$ cat src/rtl/mantissa_normalizer.sv
// ============================================================================
// Module      : mantissa_normalizer
// Description : Two-stage FP mantissa normalizer (leading-zero count, then
//               log-depth left shift) with valid/ready on both sides.
//               Optional macro NORM_SUBNORMAL_EN selects gradual underflow.
// Revision    : 1.0
// ============================================================================
`default_nettype none

module mantissa_normalizer #(
  parameter int N   = 24,
  parameter int SEL = 5,
  parameter int E   = 8
) (
  input  logic         clk,
  input  logic         rst_n,
  input  logic         in_valid_i,
  output logic         in_ready_o,
  input  logic         in_sign_i,
  input  logic [E-1:0] in_exp_i,
  input  logic [N-1:0] in_mant_i,
  output logic         out_valid_o,
  input  logic         out_ready_i,
  output logic         out_sign_o,
  output logic [E-1:0] out_exp_o,
  output logic [N-1:0] out_mant_o,
  output logic         out_zero_o,
  output logic         out_uflow_o
);

  localparam int LZW = SEL + 1;
  localparam int XW  = ((E > LZW) ? E : LZW) + 1;

  logic           w_s1_adv, w_s2_adv;
  logic           s1_valid_q, s1_sign_q;
  logic [E-1:0]   s1_exp_q;
  logic [N-1:0]   s1_mant_q;
  logic [LZW-1:0] s1_lz_q, lz_d;
  logic           s2_valid_q;

  assign w_s2_adv    = !s2_valid_q || out_ready_i;
  assign w_s1_adv    = !s1_valid_q || w_s2_adv;
  assign in_ready_o  = w_s1_adv;
  assign out_valid_o = s2_valid_q;

  // Last set bit found while scanning upward is the MSB; all-zero gives N.
  always_comb begin
    lz_d = LZW'(N);
    for (int i = 0; i < N; i++) begin
      if (in_mant_i[i]) lz_d = LZW'(N - 1 - i);
    end
  end

  always_ff @(posedge clk or negedge rst_n) begin
    if (!rst_n) begin
      s1_valid_q <= 1'b0;
      s1_sign_q  <= 1'b0;
      s1_exp_q   <= '0;
      s1_mant_q  <= '0;
      s1_lz_q    <= '0;
    end else if (w_s1_adv) begin
      s1_valid_q <= in_valid_i;
      if (in_valid_i) begin
        s1_sign_q <= in_sign_i;
        s1_exp_q  <= in_exp_i;
        s1_mant_q <= in_mant_i;
        s1_lz_q   <= lz_d;
      end
    end
  end

  logic            w_zero, w_uflow;
  logic [XW-1:0]   w_exp_x, w_lz_x;
  logic [E-1:0]    w_exp_norm;
  logic [SEL-1:0]  w_amt;
  logic [N-1:0]    w_stg [0:SEL];

  assign w_zero     = (s1_mant_q == '0);
  assign w_exp_x    = XW'(s1_exp_q);
  assign w_lz_x     = XW'(s1_lz_q);
  assign w_uflow    = !w_zero && (w_lz_x >= w_exp_x);
  assign w_exp_norm = s1_exp_q - E'(s1_lz_q);

`ifdef NORM_SUBNORMAL_EN
  // Underflow shifts only far enough to land the exponent on the subnormal floor.
  logic [SEL-1:0] w_sub_shift;
  assign w_sub_shift = (s1_exp_q == '0) ? '0 : SEL'(s1_exp_q - E'(1));
  assign w_amt       = w_uflow ? w_sub_shift : s1_lz_q[SEL-1:0];
`else
  assign w_amt = s1_lz_q[SEL-1:0];
`endif

  assign w_stg[0] = s1_mant_q;
  for (genvar s = 0; s < SEL; s++) begin : g_shift
    assign w_stg[s+1] = w_amt[s] ? (w_stg[s] << (2**s)) : w_stg[s];
  end

  logic         sign_d, zero_d, uflow_d;
  logic [E-1:0] exp_d;
  logic [N-1:0] mant_d;

  always_comb begin
    sign_d  = s1_sign_q;
    exp_d   = w_exp_norm;
    mant_d  = w_stg[SEL];
    zero_d  = 1'b0;
    uflow_d = 1'b0;
    if (w_zero) begin
      exp_d  = '0;
      mant_d = '0;
      zero_d = 1'b1;
    end else if (w_uflow) begin
      exp_d   = '0;
      uflow_d = 1'b1;
`ifndef NORM_SUBNORMAL_EN
      mant_d  = '0;
      zero_d  = 1'b1;
`endif
    end
  end

  // Payload only moves when stage 2 advances with a real beat, so it holds under backpressure.
  always_ff @(posedge clk or negedge rst_n) begin
    if (!rst_n) begin
      s2_valid_q  <= 1'b0;
      out_sign_o  <= 1'b0;
      out_exp_o   <= '0;
      out_mant_o  <= '0;
      out_zero_o  <= 1'b0;
      out_uflow_o <= 1'b0;
    end else if (w_s2_adv) begin
      s2_valid_q <= s1_valid_q;
      if (s1_valid_q) begin
        out_sign_o  <= sign_d;
        out_exp_o   <= exp_d;
        out_mant_o  <= mant_d;
        out_zero_o  <= zero_d;
        out_uflow_o <= uflow_d;
      end
    end
  end

endmodule

`default_nettype wire

$ cat config.mk
export PLATFORM = ihp-sg13g2
export DESIGN_NAME = mantissa_normalizer
export DESIGN_NICKNAME = d
export VERILOG_FILES = /design/src/rtl/mantissa_normalizer.sv
export SDC_FILE = /design/constraint.sdc
export NUM_CORES = 1
export LEC_CHECK = 0
export ABC_AREA = 1
export BUFFER_PORTS_ARGS = -buffer_cell sg13g2_buf_2
export CAP_MARGIN = 20
export CORE_ASPECT_RATIO = 2
export CORE_UTILIZATION = 52
export DETAILED_ROUTE_END_ITERATION = 8
export PLACE_DENSITY_LB_ADDON = 0.15
export SYNTH_ARGS = -nofsm -noshare
export SYNTH_HDL_FRONTEND = slang
export SYNTH_SLANG_ARGS = --single-unit
export TNS_END_PERCENT = 50
$ cat constraint.sdc
create_clock -name clk -period 4.4 [get_ports clk]
set_clock_uncertainty 0.1 [all_clocks]
set_input_delay 0.44 -clock clk [delete_from_list [all_inputs] [get_ports clk]]
set_output_delay 0.44 -clock clk [all_outputs]
set_load 0.02 [all_outputs]
# Word level (Yosys, flattened, before mapping)
# Index checks and enable logic that the tools add are counted.
# W data, S select, Z words.
word_totals:
  input_bits: 37
  output_inout_bits: 37
  register_bits: 76
op_classes:
  n_lt_le_gt_ge: 1
  reduce_logical: 9
  muxes: 36
  addsub: 1
op_table:
  columns: ["op", "n"]
  rows:
  - ["$mux W24", 7]
  - ["$mux W6", 16]
  - ["$mux W4", 8]
  - ["$logic_not A24 Y1", 1]
  - ["$mux W8", 2]
  - ["$ge A6 B8 Y1", 1]
  - ["$sub A8 B6 Y8", 1]
  - ["$reduce_and A2 Y1", 2]
  - ["$logic_not A1 Y1", 3]
  - ["$mux W1", 3]
  - ["$logic_or A1 B1 Y1", 2]
  - ["$logic_and A1 B1 Y1", 1]

# Depth between registers and ports, before layout
# Gate-level depths: netlist of run 1.
logic_depth:
  word_depth: 24
  ltp_mapped: 25
  depth_no_buf: 25

# Worst setup path after synthesis of run 1
# OpenSTA, ideal clock, no wires.
synth_timing:
  kind: "input to register"
  start: "in in_mant_i[1]"
  end: "reg s1_lz_q[0]"
  n_path_buf: 0
  required_time_ns: 4.183
  slack_ns: 2.840
  arrival_ns: 1.343
  setup_time_ns: 0.117
  stages: 25
  cell_sequence: "inv_1 > nand2_1 > nand2_1 > nand2_1 > nand2_1 > nand2_1 > nand2_1 > nand2_1 > nand2_1 > nand2_1 > nand2_1 > nand2_1 > nand2_1 > nand2_1 > nand2_1 > nand2_1 > nand2_1 > nand2_1 > nand2_1 > nand2_1 > nand2_1 > nand2_1 > nand2_1 > nand2_1 > nand2_1"
synth_between:
  elab_chain_cells: 23
synth_lines:
  columns: ["element", "line", "rtl"]
  rows:
  - ["start, declared", "21", "input logic [N-1:0] in_mant_i,"]
  - ["$mux W4 (7 in series)", "50", "if (in_mant_i[i]) lz_d = LZW'(N - 1 - i);"]
  - ["$mux W6 (16 in series)", "50", null]
  - ["end signal, assigned", "67", "s1_lz_q <= lz_d;"]
  - ["end, declared", "38", "logic [LZW-1:0] s1_lz_q, lz_d;"]
# No other way between the ends.
# A chain may end at the register's enable or synchronous reset.

# Worst setup path in the final report of run 1
layout_timing:
  start: "reg s1_lz_q[0]"
  end: "reg out_mant_o[6]"
layout_between:
  elab_chain_cells: 7
  word_cells_on_any_way: 9
  cone_classes: "order compare: 1; mux: 7; reduce/logical: 1"
layout_lines:
  columns: ["element", "line", "rtl"]
  rows:
  - ["parallel branches: the longest is 5 deep, another holds $ge A6 B8 Y1", null, null]
  - ["$mux W24 (*)", "112", "end else if (w_uflow) begin"]
  - ["$mux W24 (*)", "108", "if (w_zero) begin"]
  - ["end signal, assigned", "136", "out_mant_o <= mant_d;"]
  - ["end, declared", "26", "output logic [N-1:0] out_mant_o,"]
# Every way passes the cells marked *.

==> flow_summary.yaml, run 1 <==
outcome:
  status: "complete, but fails checks"
  violations: "fanout limit"
grt:
  grtUsageTotal: 0.08395
  grt_max_degree: 17
  antenna_found_initial: 0
  grt_pass1_vias: 4187
  grt-ovfl-total: 0
  grt_pass1_wl_mm: 25.01
setup_path:
  cp-end-kind: "flop"
  cp_max_fo: 8
  cp-start-kind: "flop"
  crit_type: "reg2reg"
  cp.required_ns: 4.47
  crit_arrival_ns: 2.18
floorplan:
  io-pin-count: 74
  start_util: 0.5339
  rows: 46
  die_y_um: 212.1
  core_mm2: 0.01527
  fp.dieW_um: 123.5
  die-area_mm2: 0.02620
  nWellTaps: 0
detailed_routing:
  ant_nets: 0
  routed_via_density: 5.823
  vias: 4350
  routed_wl_mm: 15.58
  drt-wirelength-per-cell_um: 20.86
  drt_iter0_markers: 263
  drc: 0
  drt-pass1-iter-count: 5
yosys:
  ys_ff_latch: 75
  syn_inst: 629
  synth_area_per_cell_um2: 12.96
  netlist_area_mm2: 0.008154
  yosysUniqueCellTypes: 27
  ys_seq_area_frac: 0.4506
  synth_warnings: 1
  syn-num-nets: 666
cells_and_area:
  drive_gt1_frac: 0.1365
  final_cell_mix: "nand2_1 (124), o21ai_1 (118), inv_1 (104), dfrbpq_1 (75), buf_2 (73)"
  area_growth_pct: 19.56
  final_common_cell: "nand2_1"
  antenna_cells: 0
  layout.nets: 781
  nFillCells: 863
timing:
  hold_ws_ns: 0.1854
  drv_fanout: 1
  slew_viol_final: 0
  hold_violations: 0
  setup_viol: 0
  fin_crit_ns: 2.104
  layout_worst_path_cycle_share: 0.4781
  fmax_ghz: 0.4754
  tns_ns: 0
  max_slew_margin: 0.9110
  tightest_slew_ns: 0.2231
  rsz0062_at_grt: "no"
cts:
  insertion_delay_ns: 0.29
  cts_tree: "built"
  htreeDepth: 4
  postCtsHoldBufs: 0
  cts.clk_slew.worst_paths_ns: 0.03
  numCtsBuffers: 17
  postCtsSetupRepairBufs: 0
  cts_resized: 0
  cts_max_path_buffers: 2
  cts_sinks: 75
  clockRootBuffer: "buf_8"
pwr:
  pwr_density_cell_mw_per_mm2: 255.6
  p_int_mw: 1.886
  pwr-share-comb: 0.216
  p_sw_mw: 0.6054
  power.share.clock: 0.306
  peakVddDrop_mv: 5.448
  seqPwrFrac: 0.478
  sw_frac_of_total: 0.2430
  leakage_nw: 392.5
placed_design:
  port_buffers: 73
  gp_congestion: 0.5412
  dp_hpwl_mm: 12.92
flow_run:
  maxCapViolCount: 0
worst_hold_path:
  hold_class: "reg2reg"
final timing paths:
| check | start | endpoint | slack, ns | cells after the start |
|---|---|---|---|---|
| max in group asynchronous | rst_n | out_exp_o[0] | 2.98 | 5 |
| max | s1_lz_q[0] | out_mant_o[6] | 2.30 | 14 |
| min | s1_mant_q[8] | s1_mant_q[8] | 0.19 | 2 |
| min in group asynchronous | rst_n | s1_mant_q[3] | 0.27 | 1 |
| min reg2reg | s1_mant_q[8] | s1_mant_q[8] | 0.19 | 2 |
| max reg2reg | s1_lz_q[0] | out_mant_o[6] | 2.30 | 14 |
cell families after synthesis:
logic type	Yosys count	share of synthesized area
xor+xnor	5	0.008901
simple gates	243	0.2379
compound gates	168	0.1938
buf+inv	133	0.09769
mux	5	0.01113
flops	75	0.4506
critical path, cell delays in order, from the launching register on:
cell,delay (ns)
dfrbpq_1,0.19
buf_1,0.17
buf_1,0.15
buf_1,0.13
buf_1,0.13
buf_1,0.16
buf_1,0.17
nand2_1,0.07
o21ai_1,0.07
a21o_1,0.16
nand2_1,0.06
o21ai_1,0.07
nand2_1,0.09
nor4_1,0.16
a21o_1,0.10
registers in the layout (all words and copies together) (netlist names):
name / flops
s1_lz_q: 5
s1_valid_q: 1
s1_sign_q: 1
out_exp_o: 8
out_mant_o: 24
out_valid_o: 1
out_uflow_o: 1
out_sign_o: 1
s1_mant_q: 24
out_zero_o: 1
s1_exp_q: 8
synth_stat cells:
| master | number | area (um^2) |
|---|---|---|
| nand2_1 | 124 | 899.9 |
| nand4_1 | 4 | 43.55 |
| a21o_1 | 8 | 101.6 |
| a22oi_1 | 6 | 65.09 |
| o21ai_1 | 118 | 1070 |
| dfrbpq_1 | 75 | 3674 |
| a21oi_1 | 33 | 299.4 |
| nor2_1 | 44 | 319.3 |
| buf_4 | 1 | 14.52 |
| nand2b_1 | 13 | 117.9 |
| a21oi_2 | 3 | 43.55 |
| nand3b_1 | 1 | 12.70 |
| xor2_1 | 2 | 29.03 |
| mux2_1 | 5 | 90.72 |
| nor2b_1 | 2 | 18.14 |
| xnor2_1 | 3 | 43.55 |
| and2_1 | 4 | 36.29 |
| nand3_1 | 26 | 235.9 |
| inv_1 | 99 | 538.9 |
| nor2_2 | 5 | 54.43 |
| and3_1 | 1 | 12.70 |
| nand2_2 | 3 | 32.66 |
| buf_2 | 2 | 18.14 |
| buf_1 | 30 | 217.7 |
| nor3_1 | 10 | 90.72 |
| nor4_1 | 6 | 65.32 |
| inv_2 | 1 | 7.258 |
cell type report:
class                           instances  area, um^2  share of cell area
Clock buffer                           17       749.3             0.07687
Clock inverter                          5       27.22            0.002792
Inverter                              100       546.1             0.05602
Multi-Input combinational cell        421        3683              0.3778
Sequential cell                        75        3674              0.3769
Timing Repair Buffer                  129        1069              0.1096
power by group through the flow:
stage | sequential (mW) | clock, mW | combinational (mW)
2_1_floorplan | 1.26 | 0 | 0.281
3_3_place_gp | 1.20 | 0 | 0.533
3_5_place_dp | 1.20 | 0 | 0.540
4_1_cts | 1.19 | 0.777 | 0.543
5_1_grt | 1.21 | 0.802 | 0.601
6_report | 1.19 | 0.763 | 0.537
through the flow:
stage	util	total power [mW]	setup slack (ns)	instances	instance area (um^2)
after floorplan	-	1.537	2.840	629	8154
after global placement	0.5874	1.729	2.385	725	8972
after detailed placement	0.5874	1.740	2.318	725	8972
after CTS	0.6383	2.514	2.298	747	9749
after global routing	0.6383	2.610	2.102	747	9749
final	0.6383	2.492	2.297	747	9749
per-layer routing:
layer	wire [um]	part of all wire	track usage	vias to the layer above
Metal1	-	-	-	2325
Metal2	8931	0.57	0.2384	1890
Metal3	5714	0.37	0.1087	135
Metal4	938	0.060	0.006795	0
Metal5	0	0	0	-
No activity file was read; power rests on OpenSTA's default activity.
==> run 2: changes to the inputs <==
==> constraint.sdc (replaced) <==
create_clock -name clk -period 2.1 [get_ports clk]
set_clock_uncertainty 0.1 [all_clocks]
set_input_delay 0.21 -clock clk [delete_from_list [all_inputs] [get_ports clk]]
set_output_delay 0.21 -clock clk [all_outputs]
set_load 0.02 [all_outputs]
==> flow_summary.yaml, run 2 (synthesized netlist as in run 1, its figures left out) <==
outcome:
  status: "complete, but fails checks"
  violations: "fanout limit"
floorplan:
  start_util: 0.5339
  die_y_um: 212.1
  io-pin-count: 74
  die-area_mm2: 0.02620
  fp.dieW_um: 123.5
  rows: 46
  nWellTaps: 0
  core_mm2: 0.01527
pwr:
  p_int_mw: 3.965
  pwr-share-comb: 0.219
  sw_frac_of_total: 0.2472
  peakVddDrop_mv: 9.272
  seqPwrFrac: 0.475
  p_sw_mw: 1.302
  leakage_nw: 388.2
  power.share.clock: 0.306
  pwr_density_cell_mw_per_mm2: 529.4
detailed_routing:
  routed_via_density: 5.761
  routed_wl_mm: 16.38
  wl_metal3_mm: 5.821
  drc: 0
  drt-pass1-iter-count: 4
  drt-wirelength-per-cell_um: 21.52
  ant_nets: 0
  wl_metal2_mm: 9.766
  drt_iter0_markers: 229
  vias: 4384
  wl_metal4_um: 792
cells_and_area:
  antenna_cells: 0
  multi_input_area_mm2: 0.003683
  drive_gt1_frac: 0.1340
  fin_cells: 761
  final_cell_mix: "nand2_1 (124), o21ai_1 (118), inv_1 (104), dfrbpq_1 (75), buf_2 (73)"
  ff_latch_area_mm2: 0.003674
  nFillCells: 832
  area_growth_pct: 22.03
  final_common_cell: "nand2_1"
  layout.nets: 795
  reg.largest.list: "out_mant_o x24, s1_mant_q x24"
cts:
  cts_sinks: 75
  cts_resized: 0
  cts_max_path_buffers: 2
  cts.clk_slew.worst_paths_ns: 0.03
  clockRootBuffer: "buf_8"
  insertion_delay_ns: 0.29
  htreeDepth: 4
  cts_tree: "built"
  numCtsBuffers: 17
grt:
  grt_pass1_vias: 4228
  grt-ovfl-total: 0
  grt_max_degree: 17
  antenna_found_initial: 0
  grt_pass1_wl_mm: 26.30
  grtUsageTotal: 0.08810
setup_path:
  crit_arrival_ns: 1.90
  crit_type: "reg2reg"
  worstRegToRegCells: 15
  cp_max_fo: 8
  cp-end-kind: "flop"
  regToRegSetupSlack_ns: 0.28
  cp-start-kind: "flop"
  cp.required_ns: 2.17
  regToRegStartpoint: "s1_exp_q[1]"
  rr_endpoint: "out_mant_o[10]"
timing:
  rsz0062_at_grt: "no"
  tns_ns: 0
  fmax_ghz: 0.5484
  fin_crit_ns: 1.823
  max_slew_margin: 0.9062
  tightest_slew_ns: 0.2353
  layout_worst_path_cycle_share: 0.8683
  slew_viol_final: 0
  drv_fanout: 1
  setup_viol: 0
  hold_violations: 0
worst_hold_path:
  hold_class: "in2reg"
  hold_depth: 3
  hold-path-endpoint: "s1_mant_q[0]"
  worstHoldStart: "in_mant_i[0]"
placed_design:
  dp_hpwl_mm: 13.41
  gp_congestion: 0.5288
  port_buffers: 73
  place_inst: 728
flow_run:
  maxCapViolCount: 0
## run 2: changes by cell type in the layout (fill, tap and decap cells not counted)
cell | before | now
buf_1 | 56 | 59
dlygate4sd3_1 | 0 | 11
## run 2: power groups by stage
stage / clock, mW / combinational (mW) / sequential (mW)
floorplan: 0 / 0.588 / 2.63
global route: 1.69 / 1.29 / 2.53
global placement: 0 / 1.13 / 2.51
CTS: 1.64 / 1.17 / 2.51
finish: 1.61 / 1.16 / 2.50
detailed placement: 0 / 1.15 / 2.52
## run 2: cell type report
cell class,count,share of cell area
timing repair buffer,143,0.1276
multi-input combinational,421,0.3702
clock buffer,17,0.07531
clock inverter,5,0.002735
sequential,75,0.3693
inverter,100,0.05489
## run 2: per-layer routing
layer	global-route usage	up-vias	part of all wire
Metal2	0.2634	1921	0.60
Metal1	-	2351	-
Metal3	0.1069	112	0.36
Metal4	0.003398	0	0.048
Metal5	0	-	0
## run 2: how the worst max path moves through the flow
stage | end | slack, ns | startpoint
detailed placement | out_mant_o[10] | 0.28 | s1_exp_q[1]
global route | out_mant_o[10] | 0.09 | s1_exp_q[1]
finish | out_mant_o[10] | 0.28 | s1_exp_q[1]
floorplan | out_mant_o[4] | 0.57 | s1_lz_q[1]
global placement | out_mant_o[21] | 0.37 | s1_lz_q[0]
CTS | out_mant_o[10] | 0.28 | s1_exp_q[1]
## run 2: worst max-delay path, cell delays in order (launching register included)
cell      delay (ns)
dfrbpq_1        0.21
xor2_1          0.16
nor2_2          0.07
a21oi_2         0.09
nand2_2         0.06
nand2_2         0.04
a21oi_2         0.08
a21oi_2         0.09
nand2_2         0.08
o21ai_1         0.05
nand3_1         0.14
nor2_2          0.18
nor2_2          0.10
buf_1           0.15
nand2_1         0.06
o21ai_1         0.05
## run 2: timing repair
item / CTS / global route
setup buffers: 0 / 0
hold endpoints to repair: 9 / 2
hold buffers: 9 / 2
endpoints found under the setup margin: 0 / 0
## run 2: through the flow
| step | util | hold WS (ns) | cell area (um^2) | total power [mW] | setup WS (ns) |
|---|---|---|---|---|---|
| finish | 0.6515 | 0.01971 | 9950 | 5.267 | 0.2766 |
| global placement | 0.5889 | 0.1759 | 8994 | 3.631 | 0.3706 |
| floorplan | - | 0.1679 | 8154 | 3.220 | 0.5700 |
| detailed placement | 0.5889 | 0.1813 | 8994 | 3.662 | 0.2818 |
| CTS | 0.6493 | 0.0008629 | 9918 | 5.312 | 0.2847 |
| global route | 0.6515 | 0.003269 | 9950 | 5.508 | 0.08656 |
